==> src/rtl/alu_seq_if.sv <==
// rtl/alu_seq_if.sv - operand/result handshake bundle for alu_seq
//
// Groups the operand channel (in_valid/in_ready/opcode/a/b), the result
// channel (out_valid/out_ready/x/y/flags) and the busy status.
//   slave  : the ALU side (drives in_ready, out_valid, x, y, flags, busy)
//   master : the operand source / result consumer side
interface alu_seq_if #(
  parameter int WIDTH = 8
);
  logic             in_valid;
  logic             in_ready;
  logic [3:0]       opcode;
  logic [WIDTH-1:0] a;
  logic [WIDTH-1:0] b;
  logic             out_valid;
  logic             out_ready;
  logic [WIDTH-1:0] x;
  logic [WIDTH-1:0] y;
  logic [3:0]       flags;
  logic             busy;

  modport slave (
    input  in_valid, opcode, a, b, out_ready,
    output in_ready, out_valid, x, y, flags, busy
  );

  modport master (
    output in_valid, opcode, a, b, out_ready,
    input  in_ready, out_valid, x, y, flags, busy
  );
endinterface

==> src/rtl/alu_seq.sv <==
// rtl/alu_seq.sv - WIDTH-bit ALU with registered, handshaked result and iterative multiply
//
// Ports:
//   clk  : clock, all state updates on the rising edge
//   rst  : asynchronous active-high reset
//   bus  : alu_seq_if.slave
//          in_valid/in_ready/opcode/a/b   operation request
//          out_valid/out_ready/x/y/flags  result slot, flags = {z,n,c,v}
//          busy                           multiply in progress
// Non-multiply ops complete in one cycle; multiply is shift-add, one bit of b
// per cycle, WIDTH cycles total.
module alu_seq #(
  parameter int WIDTH = 8
) (
  input  logic      clk,
  input  logic      rst,
  alu_seq_if.slave  bus
);

  localparam int CW = (WIDTH > 1) ? $clog2(WIDTH) : 1;
  localparam logic [3:0] OP_MUL = 4'b1100;

  typedef enum logic {IDLE, MUL} state_t;

  state_t state, next_state;

  logic [WIDTH-1:0]   a_reg, b_reg;
  logic [2*WIDTH-1:0] acc, acc_next;
  logic [CW-1:0]      cnt;
  logic               mul_last;

  logic               out_valid_q;
  logic [WIDTH-1:0]   x_q, y_q;
  logic [3:0]         flags_q;

  logic               in_ready_c, busy_c, accept, accept_mul;

  logic [WIDTH-1:0]   rx, ry;
  logic               rc, rv;

  // Single-cycle result for every opcode except multiply.
  always_comb begin
    rx = '0;
    ry = '0;
    rc = 1'b0;
    rv = 1'b0;
    case (bus.opcode)
      4'b0000: rx[0] = |bus.a;
      4'b0001: rx[0] = &bus.a;
      4'b0010: rx[0] = ^bus.a;
      4'b0011: rx = bus.a & bus.b;
      4'b0100: rx = bus.a | bus.b;
      4'b0101: rx = bus.a ^ bus.b;
      4'b0110: rx[0] = bus.a > bus.b;
      4'b0111: rx[0] = bus.a < bus.b;
      4'b1000: rx[0] = (bus.a == '0);
      4'b1001: rx[0] = (bus.a == bus.b);
      4'b1010: begin
        {ry[0], rx} = {1'b0, bus.a} + {1'b0, bus.b};
        rc = ry[0];
        // Overflow when both operands share a sign the sum does not.
        rv = (bus.a[WIDTH-1] == bus.b[WIDTH-1]) && (rx[WIDTH-1] != bus.a[WIDTH-1]);
      end
      4'b1011: begin
        rx = bus.a - bus.b;
        rc = bus.a < bus.b;
        // Overflow when operand signs differ and the result sign differs from a.
        rv = (bus.a[WIDTH-1] != bus.b[WIDTH-1]) && (rx[WIDTH-1] != bus.a[WIDTH-1]);
      end
      4'b1101: rx = bus.a >> bus.b;
      4'b1110: {ry, rx} = {{WIDTH{1'b0}}, bus.a} << bus.b;
      4'b1111: rx = ~bus.a;
      default: ; // multiply is produced by the MUL state
    endcase
  end

  // Partial product for the current bit; on the last step this is the product.
  always_comb begin
    acc_next = acc;
    if (b_reg[cnt]) begin
      acc_next = acc + ({{WIDTH{1'b0}}, a_reg} << cnt);
    end
  end

  assign mul_last = (cnt == CW'(WIDTH - 1));

  always_ff @(posedge clk or posedge rst) begin
    if (rst) begin
      state <= IDLE;
    end else begin
      state <= next_state;
    end
  end

  always_comb begin
    next_state = state;
    in_ready_c = 1'b0;
    busy_c     = 1'b0;
    accept     = 1'b0;
    accept_mul = 1'b0;
    case (state)
      IDLE: begin
        // The slot can take a new result if it is empty or being drained now.
        in_ready_c = !out_valid_q || bus.out_ready;
        accept     = bus.in_valid && in_ready_c;
        accept_mul = accept && (bus.opcode == OP_MUL);
        if (accept_mul) begin
          next_state = MUL;
        end
      end
      MUL: begin
        busy_c = 1'b1;
        if (mul_last) begin
          next_state = IDLE;
        end
      end
      default: next_state = IDLE;
    endcase
  end

  always_ff @(posedge clk or posedge rst) begin
    if (rst) begin
      a_reg       <= '0;
      b_reg       <= '0;
      acc         <= '0;
      cnt         <= '0;
      out_valid_q <= 1'b0;
      x_q         <= '0;
      y_q         <= '0;
      flags_q     <= '0;
    end else begin
      case (state)
        IDLE: begin
          if (accept_mul) begin
            a_reg       <= bus.a;
            b_reg       <= bus.b;
            acc         <= '0;
            cnt         <= '0;
            out_valid_q <= 1'b0;
          end else if (accept) begin
            x_q         <= rx;
            y_q         <= ry;
            flags_q     <= {(rx == '0), rx[WIDTH-1], rc, rv};
            out_valid_q <= 1'b1;
          end else if (out_valid_q && bus.out_ready) begin
            out_valid_q <= 1'b0;
          end
        end
        MUL: begin
          acc <= acc_next;
          cnt <= cnt + CW'(1);
          if (mul_last) begin
            x_q         <= acc_next[WIDTH-1:0];
            y_q         <= acc_next[2*WIDTH-1:WIDTH];
            flags_q     <= {(acc_next[WIDTH-1:0] == '0), acc_next[WIDTH-1], 2'b00};
            out_valid_q <= 1'b1;
          end
        end
        default: ;
      endcase
    end
  end

  assign bus.in_ready  = in_ready_c;
  assign bus.busy      = busy_c;
  assign bus.out_valid = out_valid_q;
  assign bus.x         = x_q;
  assign bus.y         = y_q;
  assign bus.flags     = flags_q;

endmodule

==> src/flat_wrapper.sv <==
// flat-port wrapper written by rule: the top's interface ports become plain ports
module alu_seq_flat 
#(
  parameter int WIDTH = 8
)
  (clk, rst, bus_in_valid, bus_opcode, bus_a, bus_b, bus_out_ready, bus_in_ready, bus_out_valid, bus_x, bus_y, bus_flags, bus_busy);
  alu_seq_if #(.WIDTH(WIDTH)) bus_i ();
  input  logic clk;
  input  logic rst;
  input wire logic [$bits(bus_i.in_valid)-1:0] bus_in_valid;
  input wire logic [$bits(bus_i.opcode)-1:0] bus_opcode;
  input wire logic [$bits(bus_i.a)-1:0] bus_a;
  input wire logic [$bits(bus_i.b)-1:0] bus_b;
  input wire logic [$bits(bus_i.out_ready)-1:0] bus_out_ready;
  output wire logic [$bits(bus_i.in_ready)-1:0] bus_in_ready;
  output wire logic [$bits(bus_i.out_valid)-1:0] bus_out_valid;
  output wire logic [$bits(bus_i.x)-1:0] bus_x;
  output wire logic [$bits(bus_i.y)-1:0] bus_y;
  output wire logic [$bits(bus_i.flags)-1:0] bus_flags;
  output wire logic [$bits(bus_i.busy)-1:0] bus_busy;
  assign bus_i.in_valid = bus_in_valid;
  assign bus_i.opcode = bus_opcode;
  assign bus_i.a = bus_a;
  assign bus_i.b = bus_b;
  assign bus_i.out_ready = bus_out_ready;
  assign bus_in_ready = bus_i.in_ready;
  assign bus_out_valid = bus_i.out_valid;
  assign bus_x = bus_i.x;
  assign bus_y = bus_i.y;
  assign bus_flags = bus_i.flags;
  assign bus_busy = bus_i.busy;
  alu_seq #(.WIDTH(WIDTH)) u_core (.clk(clk), .rst(rst), .bus(bus_i));
endmodule
==> config.mk <==
export PLATFORM = ihp-sg13g2
export DESIGN_NAME = alu_seq_flat
export DESIGN_NICKNAME = d
export VERILOG_FILES = /design/src/rtl/alu_seq_if.sv /design/src/rtl/alu_seq.sv /design/src/flat_wrapper.sv
export SDC_FILE = /design/constraint.sdc
export NUM_CORES = 1
export LEC_CHECK = 0
export BUFFER_PORTS_ARGS = -buffer_cell sg13g2_buf_2
export CAP_MARGIN = 20
export CORE_ASPECT_RATIO = 0.5
export CORE_MARGIN = 20
export CORE_UTILIZATION = 55
export CTS_CLUSTER_SIZE = 5
export DETAILED_ROUTE_END_ITERATION = 10
export GPL_ROUTABILITY_DRIVEN = 0
export HOLD_SLACK_MARGIN = 0.02
export PLACE_DENSITY = 0.74
export SLEW_MARGIN = 5
export SYNTH_ARGS = -nofsm -noshare
export SYNTH_HDL_FRONTEND = slang
export SYNTH_SLANG_ARGS = --single-unit
==> constraint.sdc <==
create_clock -name clk -period 2.3 [get_ports clk]
set_input_delay 0.46 -clock clk [delete_from_list [all_inputs] [get_ports clk]]
set_output_delay 0.46 -clock clk [all_outputs]
set_load 0.02 [all_outputs]
After elaboration in Yosys (flattened, before gate mapping)
Cells that the tools add are included.

cells by class
  $add $sub $neg = 4
  order comparisons = 3
  eq/ne operators = 26
  shift-type cells = 3
  multiplexer cells = 37
  bitwise operators = 5
  reduce and logical (&&, ||, !) cells = 17

operators with widths
  cell                                            count
  case mux 7 bit (8 select lines)                 1
  2-to-1 mux 8 bit                                6
  == test 4 bit (second input constant)           8
  2-to-1 mux 16 bit                               2
  case mux 16 bit (2 select lines)                1
  case mux 8 bit (2 select lines)                 2
  zero test 8 bit                                 3
  adder 16 bit                                    1
  == test 4 x 3 -> 1 bit (second input constant)  4
  << shifter 8 x 3 -> 16 bit                      1
  << shifter 8 x 8 -> 16 bit                      1
  case mux 1 bit (15 select lines)                1
  2-to-1 mux 4 bit                                3
  2-to-1 mux 1 bit                                11
  case mux 1 bit (2 select lines)                 5
  adder 8 x 8 -> 9 bit                            1
  bitwise AND 8 bit                               1
  == test 4 x 2 -> 1 bit (second input constant)  2
  == test 8 bit                                   1
  greater-than comparator 8 bit                   1
  < comparator 8 bit                              1
  inverter 8 bit                                  1
  OR 8 bit                                        1
  case mux 4 bit (2 select lines)                 1
  other kinds (26)                                35

word-level totals
  register bits after elaboration = 57
  input bits = 24
  output and inout port bits = 23

Depth between registers and ports, before layout
Gate-level depths: netlist (run 1).

  depth after elaboration = 7
  depth in mapped cells = 16
  gate-level depth less buffers = 11

Worst setup path before layout (run 1)
No wires, ideal clock.

  path kind = input-to-reg
  from = input port bus_b[1]
  to = register u_core.flags_q[3] (netlist: u_core.bus.flags[3])
  library setup time = 127 ps
  arrival = 2007 ps
  required time = 2173 ps
  path slack = 166 ps
  stages on the path = 12
  cells stage by stage = buf_4 nand2b_2 a221oi_1 o21ai_1 a21o_1 a21o_1 a221oi_1 nor3_1 a221oi_1 o21ai_1 or4_1 o21ai_1

between the ends
  cells in the longest elaborated chain, start to end = 6
  elaborated cells on any way between the ends = 16

RTL lines
  what                                                                                 line                text
  start: declaration                                                                   flat_wrapper.sv:13  input wire logic [$bits(bus_i.b)-1:0] bus_b;
  subtractor 8 bit, or another cell as far along                                       alu_seq.sv:65       rx = bus.a - bus.b;
  case mux 7 bit (8 select lines) or case mux 1 bit (15 select lines) (tied branches)  alu_seq.sv:47       case (bus.opcode)
  zero test 8 bit (*)                                                                  alu_seq.sv:143      flags_q <= {(rx == '0), rx[WIDTH-1], rc, rv};
  2-to-1 mux 4 bit (*)                                                                 alu_seq.sv:140      end else if (accept) begin
  2-to-1 mux 4 bit (*)                                                                 alu_seq.sv:134      if (accept_mul) begin
  case mux 4 bit (2 select lines) (*)                                                  alu_seq.sv:132      case (state)
  end signal: assignment                                                               alu_seq.sv:143
  end signal: assignment                                                               alu_seq.sv:155      flags_q <= {(acc_next[WIDTH-1:0] == '0), acc_next[WIDTH-1], 2'b00};
  end: declaration                                                                     alu_seq.sv:34       logic [3:0] flags_q;

Every way passes the cells marked *; elsewhere a longest branch is shown, timed or not. The select of a mux whose other input is x is not followed.
A chain may end at the register's enable or synchronous reset.

Worst setup path in the final report (run 1)
  from = register u_core.cnt[1]
  to = register u_core.y_q[6] (netlist: u_core.bus.y[6])

between the ends
  cells in the longest elaborated chain, start to end = 5
  elaborated cells on any way between the ends = 10

RTL lines
  what                                                                                  line                          text
  start: declaration                                                                    alu_seq.sv:29                 logic [CW-1:0] cnt;
  start signal: assignment                                                              alu_seq.sv:151                cnt <= cnt + CW'(1);
  << shifter 8 x 3 -> 16 bit or binary-select mux 1 bit (select 3 bit) (tied branches)  alu_seq.sv:81, alu_seq.sv:80
  adder 16 bit or 2-to-1 mux 1 bit (tied branches)                                      alu_seq.sv:81, alu_seq.sv:80
  2-to-1 mux 16 bit                                                                     alu_seq.sv:80                 if (b_reg[cnt]) begin
  2-to-1 mux 8 bit                                                                      alu_seq.sv:152                if (mul_last) begin
  case mux 8 bit (2 select lines)                                                       alu_seq.sv:132
  end signal: assignment                                                                alu_seq.sv:142                y_q <= ry;
  end signal: assignment                                                                alu_seq.sv:154                y_q <= acc_next[2*WIDTH-1:WIDTH];
  end: declaration                                                                      alu_seq.sv:33                 logic [WIDTH-1:0] x_q, y_q;

Several ways; a longest one is shown, not always the timed one. The select of a mux whose other input is x is not followed.

==> results of run 1 <==
## per-stage QoR
step | cells | setup TNS, ns | setup slack, ns | hold slack [ns]
final | 985 | 0 | 0.106 | 0.286
after global routing | 985 | -0.0682 | -0.0333 | 0.316
after CTS | 982 | 0 | 0.00491 | 0.291
after detailed placement | 973 | -0.0205 | -0.0205 | 0.281
after global placement | 973 | -0.0239 | -0.0239 | 0.282
after floorplan | 896 | 0 | 0.166 | 0.262
## worst max-delay path: cells and delay by family, from the launching register on
family,cells,cell delay [ns]
muxes,2,0.38
xor gates and xnor gates,1,0.08
and+or+nand+nor,2,0.36
DFF,1,0.23
buffers and inverters,2,0.23
AOI/OAI and AO/OA,5,0.77
## logic make-up (layout without fill, tap and decap cells)
family,after synthesis,in the layout,share of synthesized area [%]
AND/OR/NAND/NOR,392,392,30.9
AO/OA/AOI/OAI,236,236,21.5
buffers and inverters,137,226,10.2
flip-flops,56,56,24.5
multiplexers,41,41,8.44
XOR/XNOR,34,34,4.41
## cell usage in the layout (no fill, tap or decap), types with 14 or more instances in the layout
master      n
buf_1     114
nand2_1    94
o21ai_1    94
nor2_1     80
a21oi_1    63
buf_2      59
dfrbpq_1   53
inv_1      41
nor3_1     39
a22oi_1    33
nand3_1    32
and2_1     32
mux2_1     29
xnor2_1    27
nand2b_1   25
a221oi_1   24
a21o_1     19
nor4_1     14
## metal layers
layer   wire length (µm)  share of wire, %  vias to the layer above  track usage [%]
Metal5               122              0.44                        -                0
Metal4              1920               6.9                       12            0.549
Metal3             12700                46                      337             17.5
Metal2             12900                47                     3177             24.9
Metal1                 -                 -                     3371                -
## layout make-up
cell class,count,area share (%)
Inverter,42,1.93
Clock buffer,9,1.78
Multi-Input combinational cell,703,61.4
Sequential cell,56,23.0
Timing Repair Buffer,175,11.8
## synthesized netlist by cell type, drive strengths merged (15+ instances only)
library cell,instances,share of area (%)
nor2b,15,1.2
xnor2,27,3.5
dfrbpq,56,24
a22oi,33,3.2
nor3,39,3.2
nand2b,26,2.2
inv,42,2.1
and2,32,2.6
a21oi,65,5.3
nor2,81,5.2
nor4,16,1.7
nand2,95,6.2
nand3,32,2.6
a221oi,24,3.1
a21o,20,2.3
mux2,31,5.0
buf,95,8.1
o21ai,94,7.6
## power by group
| part | internal (mW) | switching [mW] |
|---|---|---|
| clock network | 0.288 | 0.230 |
| registers | 1.81 | 0.245 |
| logic | 0.976 | 1.33 |
## worst paths after layout
check	from	end	slack (ns)
worst max register to register	u_core.cnt[1]	u_core.bus.y[6]	0.11
worst min register to register	u_core.bus.flags[0]	u_core.bus.flags[0]	0.29
worst max-delay path	u_core.cnt[1]	u_core.bus.y[6]	0.11
min in group asynchronous	rst	u_core.cnt[1]	0.63
worst min-delay path	u_core.bus.flags[0]	u_core.bus.flags[0]	0.29
max in group asynchronous	rst	u_core.bus.flags[3]	1.07
## repair_timing
action	in CTS	in global routing
endpoints found under the setup margin	0	14
hold endpoints to repair	0	0
setup buffers	0	3
gates resized for setup	0	10
==> results.ini, run 1 <==
[sta]
setup_viol = 0
rsz0062_at_grt = yes
fmax_mhz = 456
clock_skew_ns = 0.00383
timing.final.crit_period_ns = 2.19
slew_headroom_pct = 85.4
drv_fanout = 0
slew_violations = 0
fin_crit_sh_pct = 95.4
worstMarginPinSlew_ns = 0.366
finalHoldViolations = 0

[yosys]
synth_flop_cell = dfrbpq_1
synth.ff_latch_count = 56
yosys_warnings = 1
synth_seq_area_share_pct = 24.5
synth_nets = 920
syn_inst = 896
syn_avg_cell_area_um2 = 12.5
synth_area_mm2 = 0.0112
ys_types = 39

[global_routing]
grt_max_degree = 9
grtUsageTotal_pct = 10.5
grt_pass1_vias = 6667
antenna_found_initial = 0
grt_pass1_wl_um = 42800
overflow = 0

[clock_tree]
clock_tree.buffer_depth = 2
clk_pin_slew_worst_paths_ns = 0.03
clk_latency_ns = 0.18
cts_buffers = 9
cts-root-buf = buf_8
cts_hold_buf = 0
cts_tree = done
htree_levels = 3
cts.sinks = 56

[job]
drv_cap = 0

[final_layout]
fill_cells = 1077
multiInputGateArea_mm2 = 0.00733
fin_nets = 1011
final-seq-area_mm2 = 0.00275
post-route-util_pct = 62.6
area_delta_synth_final_pct = 6.51
largest_reg_flops = 16
antenna_cells = 0
largest-register = u_core.acc
final_layout_size_suffix_gt1_share_pct = 8.73
final_area_mm2 = 0.0119

[routing]
ant_nets = 0
routedWlPerCell_um = 28.1
vias = 6897
drt-initial-drc-count = 620
wirelength_um = 27600
vias_per_cell = 7.00
drc = 0
dr.pass1.iters = 5

[power]
peakVddDrop_mv = 10.3
power.density_mw_per_mm2 = 409
p_leak_nw = 493
power.total_mw = 4.88

[floorplan]
io_pins = 47
die_x_um = 242
core-area_mm2 = 0.0191
die_y_um = 141
n_tap_cell = 0
initial_core_util_pct = 58.8
dieArea_mm2 = 0.0341
fp-row-count = 25

[min_path]
hp-class = reg2reg
min_path_cells = 2

[critical_path]
crit_chain = buf_8, mux4_1, mux2_1, a221oi_1, and4_1, a221oi_1, buf_2, a21o_2, a221oi_1, nor2b_2, xnor2_1, a221oi_1
reg2reg_depth = 12
slowest_stage = mux4_1
crit_fanout = 8
critPathCaptureType = flop
worstSetupStartpointType = flop
crit_top_cell = a221oi_1
cp.required_ns = 2.34
cp_data_arrival_time_ns = 2.23
critical_path_class = reg2reg
max_stage_delay_ns = 0.24

[placement]
portBuffers = 46
placed_area_mm2 = 0.0117
post-dp-hpwl_um = 22700

[status]
status = completed

Power figures use the tool's default switching activity.
==> inputs of run 2 (changes only) <==
Clock period 2.3 ns to 2.24 ns, I/O delays scaled along.
==> run 2 against run 1 <==
Effect of this change: sequential share of layout area shrank 0.46 points; combinational power rose by 7%; clock-buffer cell count unchanged; critical path type unchanged; largest power group unchanged.
==> results.ini, run 2 (synthesized netlist as in run 1, its figures left out) <==
[final_layout]
antenna_cells = 0  ; unchanged
final_layout_size_suffix_gt1_share_pct = 9.61  ; +0.88 points
final_common_cell = buf_1
largest-register = u_core.acc
largest_reg_flops = 16  ; unchanged
fin_nets = 1035  ; +2.4%
final_cell_mix = 135 x buf_1, 94 x o21ai_1, 93 x nand2_1
area_delta_synth_final_pct = 8.76
final_area_mm2 = 0.0122  ; +2.1%
instances_no_fill = 1009  ; +2.4%

[floorplan]
core-area_mm2 = 0.0191  ; unchanged
die_y_um = 141  ; unchanged
initial_core_util_pct = 58.8  ; unchanged
die_x_um = 242  ; unchanged
dieArea_mm2 = 0.0341  ; unchanged
fp-row-count = 25  ; unchanged
n_tap_cell = 0  ; unchanged
io_pins = 47  ; unchanged

[placement]
portBuffers = 46  ; unchanged
placed_area_mm2 = 0.0118  ; +0.78%
dpl.cell_count = 987  ; +1.4%
post-dp-hpwl_um = 22600  ; about the same

[routing]
drc = 0  ; unchanged
drt-initial-drc-count = 582  ; -6.1%
vias = 7060  ; +2.4%
dr.pass1.iters = 5  ; unchanged
vias_per_cell = 7.00  ; about the same
routedWlPerCell_um = 27.6  ; -1.6%
wirelength_um = 27900  ; +0.78%
ant_nets = 0  ; unchanged

[clock_tree]
cts_hold_buf = 0  ; unchanged
htree_levels = 3  ; unchanged
clock_tree.buffer_depth = 2  ; unchanged
cts_tree = done
cts_buffers = 9  ; unchanged
cts.sinks = 56  ; unchanged
cts-root-buf = buf_8
clk_pin_slew_worst_paths_ns = 0.03  ; about the same
clk_latency_ns = 0.17  ; about the same

[global_routing]
grtUsagemetal3_pct = 17.9  ; +0.43 points
grt_pass1_wl_um = 42800  ; about the same
grt_pass1_vias = 6768  ; +1.5%
gr-usage-metal4_pct = 0.196  ; -0.35 points
grt.busiest_layer = Metal2
antenna_found_initial = 0  ; unchanged
metal2_usage_pct = 24.7  ; -0.24 points
grt_max_degree = 9  ; unchanged
grtUsageTotal_pct = 10.5  ; about the same
overflow = 0  ; unchanged

[critical_path]
critical_path_class = reg2reg
cp.required_ns = 2.28  ; -0.06 ns
cp_data_arrival_time_ns = 2.20  ; -0.03 ns
crit_fanout = 6  ; -2
worstSetupStartpointType = flop
critPathCaptureType = flop

[sta]
timing.final.crit_period_ns = 2.17  ; -0.0248 ns
finalHoldViolations = 0  ; unchanged
fmax_mhz = 461  ; +1.1%
setup_viol = 0  ; unchanged
clock_skew_ns = 0.00450  ; +0.000670 ns
drv_fanout = 0  ; unchanged
worstMarginPinSlew_ns = 0.390  ; +0.0238 ns
slew_violations = 0  ; unchanged
slew_headroom_pct = 84.5  ; -0.95 points
fin_crit_sh_pct = 96.8  ; +1.4 points
rsz0062_at_grt = yes

[power]
p_switching_mw = 1.90  ; +5.6%
p_leak_nw = 476  ; -3.6%
clkPwrFrac_pct = 10.5  ; about the same
seqPwrFrac_pct = 41.4  ; -0.8 points
peakVddDrop_mv = 11.4  ; +10%
comb_power_share_pct = 48.1  ; +0.9 points
intPower_mw = 3.21  ; +4.3%
p_sw_share_pct = 37.2  ; +0.28 points
power.density_mw_per_mm2 = 419  ; +2.6%

[status]
status = completed

[job]
drv_cap = 0  ; unchanged

[min_path]
hp-class = reg2reg

run 2: metal layers:
layer / part of all wire, % / wire length, µm
Metal5: 0.11 / 31
Metal3: 46 / 12900
Metal2: 47 / 13200
Metal4: 6.1 / 1710
run 2: layout make-up:
cell class | instances | area [µm²]
Fill cell | 1081 | 6870
Timing Repair Buffer | 199 | 1610
Inverter | 42 | 232
Clock buffer | 9 | 212
Sequential cell | 56 | 2750
Multi-Input combinational cell | 703 | 7380
run 2: repair_timing:
item | CTS | global route
setup buffers | 1 | 12
gates resized for setup | 1 | 20
endpoints found under the setup margin | 4 | 21
pin swaps | 1 | 21
run 2: power by group through the flow:
stage               combinational [mW]  sequential, mW  clock (mW)
global placement                  2.26            2.11           0
detailed placement                2.31            2.11           0
CTS                               2.33            2.10       0.542
floorplan                         1.76            2.06           0
finish                            2.46            2.11       0.539
global route                      2.66            2.14       0.572
run 2: path summary, 6_finish.rpt:
kind	startpoint	to	slack, ns	depth (start not counted)
hold reg to reg	u_core.bus.y[4]	u_core.bus.y[4]	0.30	2
max in group asynchronous	rst	u_core.bus.y[4]	1.10	4
setup reg to reg	u_core.cnt[1]	u_core.acc[14]	0.07	15
min in group asynchronous	rst	u_core.acc[0]	0.55	2
hold / removal	u_core.bus.y[4]	u_core.bus.y[4]	0.30	2
setup / recovery	u_core.cnt[1]	u_core.acc[14]	0.07	15
run 2: stage by stage:
| stage | utilization [%] | setup TNS, ns | hold WS [ns] | power, mW | worst slack [ns] |
|---|---|---|---|---|---|
| after floorplan | - | 0 | 0.262 | 3.81 | 0.118 |
| after global placement | 61.7 | -0.292 | 0.272 | 4.37 | -0.164 |
| after detailed placement | 61.7 | -0.428 | 0.293 | 4.43 | -0.192 |
| after CTS | 62.9 | 0 | 0.302 | 4.97 | 0.00613 |
| after global routing | 64.0 | -0.530 | 0.312 | 5.38 | -0.123 |
| final | 64.0 | 0 | 0.300 | 5.11 | 0.0712 |
run 2: worst max-delay path, cell delays in order (launching register included):
cell and delay [ns]:
dfrbpq_2 0.23, buf_8 0.10, mux2_1 0.17, buf_1 0.10, a22oi_1 0.13, a21oi_1 0.08
a221oi_1 0.17, or3_1 0.15, a221oi_1 0.07, buf_2 0.12, a21o_2 0.15, a221oi_1 0.17
nor2b_2 0.17, buf_1 0.08, nand3_1 0.08, o21ai_1 0.06
==> inputs of run 3 (changes only) <==
Settings changed: CAP_MARGIN 20 to not set, PLACE_DENSITY 0.74 to 0.72.
==> run 3 against run 2 <==
Effect of this change: non-clock buffer count increased by 20; worst hold slack got worse by 0.010 ns; largest cell class unchanged; die area unchanged; final cell count increased by 2.0%; clock skew decreased by 0.0022 ns; cell area increased by 1.9%; largest power group unchanged; routed wire length increased by 1.6%; first-iteration DRC count increased by 2.9%; combinational power increased by 2%; global-route usage increased by 0.19 points.
==> results.ini, run 3 (synthesized netlist as in run 1, its figures left out) <==
[status]
status = completed

[clock_tree]
cts-root-buf = buf_8
clk_latency_ns = 0.18  ; about the same
clock_tree.buffer_depth = 2  ; unchanged
cts_buffers = 9  ; unchanged
clk_pin_slew_worst_paths_ns = 0.03  ; about the same
cts_hold_buf = 0  ; unchanged
cts.sinks = 56  ; unchanged
htree_levels = 3  ; unchanged
cts_tree = done

[sta]
rsz0062_at_grt = yes
tns_ns = 0  ; unchanged
fmax_mhz = 462  ; +0.18%
slew_headroom_pct = 86.2  ; +1.8 points
setup_viol = 0  ; unchanged
drv_fanout = 0  ; unchanged
fin_crit_sh_pct = 96.7  ; -0.17 points
worstMarginPinSlew_ns = 0.345  ; -0.0443 ns
holdWs_ns = 0.290  ; -0.0102 ns
timing.final.crit_period_ns = 2.17  ; -0.00381 ns
slew_violations = 0  ; unchanged
finalHoldViolations = 0  ; unchanged
clock_skew_ns = 0.00227  ; -0.00223 ns

[global_routing]
overflow = 0  ; unchanged
grt_max_degree = 9  ; unchanged
antenna_found_initial = 0  ; unchanged
grt_pass1_wl_um = 43600  ; +1.8%
grt_pass1_vias = 6682  ; -1.3%
grtUsageTotal_pct = 10.7  ; +0.19 points

[routing]
dr.pass1.iters = 4  ; -1
wirelength_um = 28300  ; +1.6%
drc = 0  ; unchanged
vias = 7012  ; -0.68%
vias_per_cell = 6.81  ; -2.6%
ant_nets = 0  ; unchanged
drt-initial-drc-count = 599  ; +2.9%
routedWlPerCell_um = 27.5  ; -0.33%

[power]
power.total_mw = 5.16  ; +1.0%
power.density_mw_per_mm2 = 416  ; -0.84%
seqPwrFrac_pct = 40.9  ; -0.5 points
p_sw_share_pct = 37.0  ; -0.16 points
p_switching_mw = 1.91  ; +0.62%
p_leak_nw = 469  ; -1.5%
peakVddDrop_mv = 10.4  ; -8.5%
clkPwrFrac_pct = 10.3  ; -0.2 points
intPower_mw = 3.25  ; +1.3%
comb_power_share_pct = 48.8  ; +0.7 points

[floorplan]
die_y_um = 141  ; unchanged
initial_core_util_pct = 58.8  ; unchanged
die_x_um = 242  ; unchanged
dieArea_mm2 = 0.0341  ; unchanged
n_tap_cell = 0  ; unchanged
io_pins = 47  ; unchanged
core-area_mm2 = 0.0191  ; unchanged
fp-row-count = 25  ; unchanged

[critical_path]
cp.required_ns = 2.28  ; about the same
critical_path_class = reg2reg
rr_startpoint = u_core.a_reg[5]
worstSetupStartpointType = flop
r2r_slack_ns = 0.07  ; about the same
cp_data_arrival_time_ns = 2.20  ; about the same
crit_start = u_core.a_reg[5]
critPathCaptureType = flop
crit_fanout = 6  ; unchanged

[placement]
portBuffers = 46  ; unchanged
post-dp-hpwl_um = 22800  ; +0.69%

[final_layout]
area_delta_synth_final_pct = 10.8
final_common_cell = buf_1
largest-register = u_core.acc
antenna_cells = 0  ; unchanged
fin_nets = 1055  ; +1.9%
final_cell_mix = 152 x buf_1, 94 x o21ai_1, 93 x nand2_1
largest_reg_flops = 16  ; unchanged
final_layout_size_suffix_gt1_share_pct = 11.0  ; +1.4 points

[min_path]
hold_start = u_core.bus.flags[1]
hp-class = reg2reg

[job]
drv_cap = 0  ; unchanged

[run 3: changes by cell type in the layout (fill, tap and decap cells not counted), sizes merged]
cell / delta
buf: +20
[run 3: routing by layer]
layer	vias to the layer above	wire [µm]	track usage, %
Metal5	-	17	0
Metal4	5	1670	0.157
Metal3	300	13000	17.8
Metal2	3249	13600	25.7
Metal1	3458	-	-
[run 3: power by group through the flow]
stage | clock (mW) | sequential, mW | combinational (mW)
6_report | 0.532 | 2.11 | 2.52
5_1_grt | 0.563 | 2.14 | 2.74
4_1_cts | 0.534 | 2.10 | 2.35
3_5_place_dp | 0 | 2.11 | 2.32
3_3_place_gp | 0 | 2.10 | 2.27
2_1_floorplan | 0 | 2.06 | 1.76
[run 3: through the flow]
stage | utilization, % | setup WS, ns | std cells | instance area, µm²
3_3_place_gp | 62.2 | 0.0111 | 997 | 11800
3_5_place_dp | 62.2 | -0.0587 | 997 | 11800
2_1_floorplan | - | 0.118 | 896 | 11200
4_1_cts | 63.7 | 0.0198 | 1014 | 12100
5_1_grt | 65.2 | -0.0737 | 1029 | 12400
6_report | 65.2 | 0.0750 | 1029 | 12400
[run 3: cell type report]
cell class / instances / area [µm²]
clock buffer: 9 / 212
fill: 1062 / 6640
inverter: 42 / 232
sequential: 56 / 2750
multi-input combinational: 703 / 7450
timing repair buffer: 219 / 1770
[run 3: timing repair]
item / CTS / global route
hold endpoints to repair: 0 / 0
pin swaps: 6 / 27
setup buffers: 8 / 17
gates resized for setup: 3 / 33
setup endpoints to repair: 2 / 21
[run 3: final timing paths]
| path | depth (start not counted) | end |
|---|---|---|
| max | 13 | u_core.bus.y[6] |
| min | 2 | u_core.bus.flags[1] |
| max reg2reg | 13 | u_core.bus.y[6] |
| min reg2reg | 2 | u_core.bus.flags[1] |
| max in group asynchronous | 4 | u_core.bus.x[6] |
| min in group asynchronous | 2 | u_core.cnt[1] |
[run 3: worst max-delay path: stages, from the launching register on]
cell	delay, ns
dfrbpq_1	0.24
mux4_1	0.25
buf_1	0.09
mux2_1	0.12
buf_1	0.12
nor4_1	0.17
or4_1	0.15
a221oi_1	0.05
buf_2	0.12
a21o_2	0.15
a221oi_1	0.17
nor2b_2	0.17
xnor2_1	0.09
a221oi_1	0.13
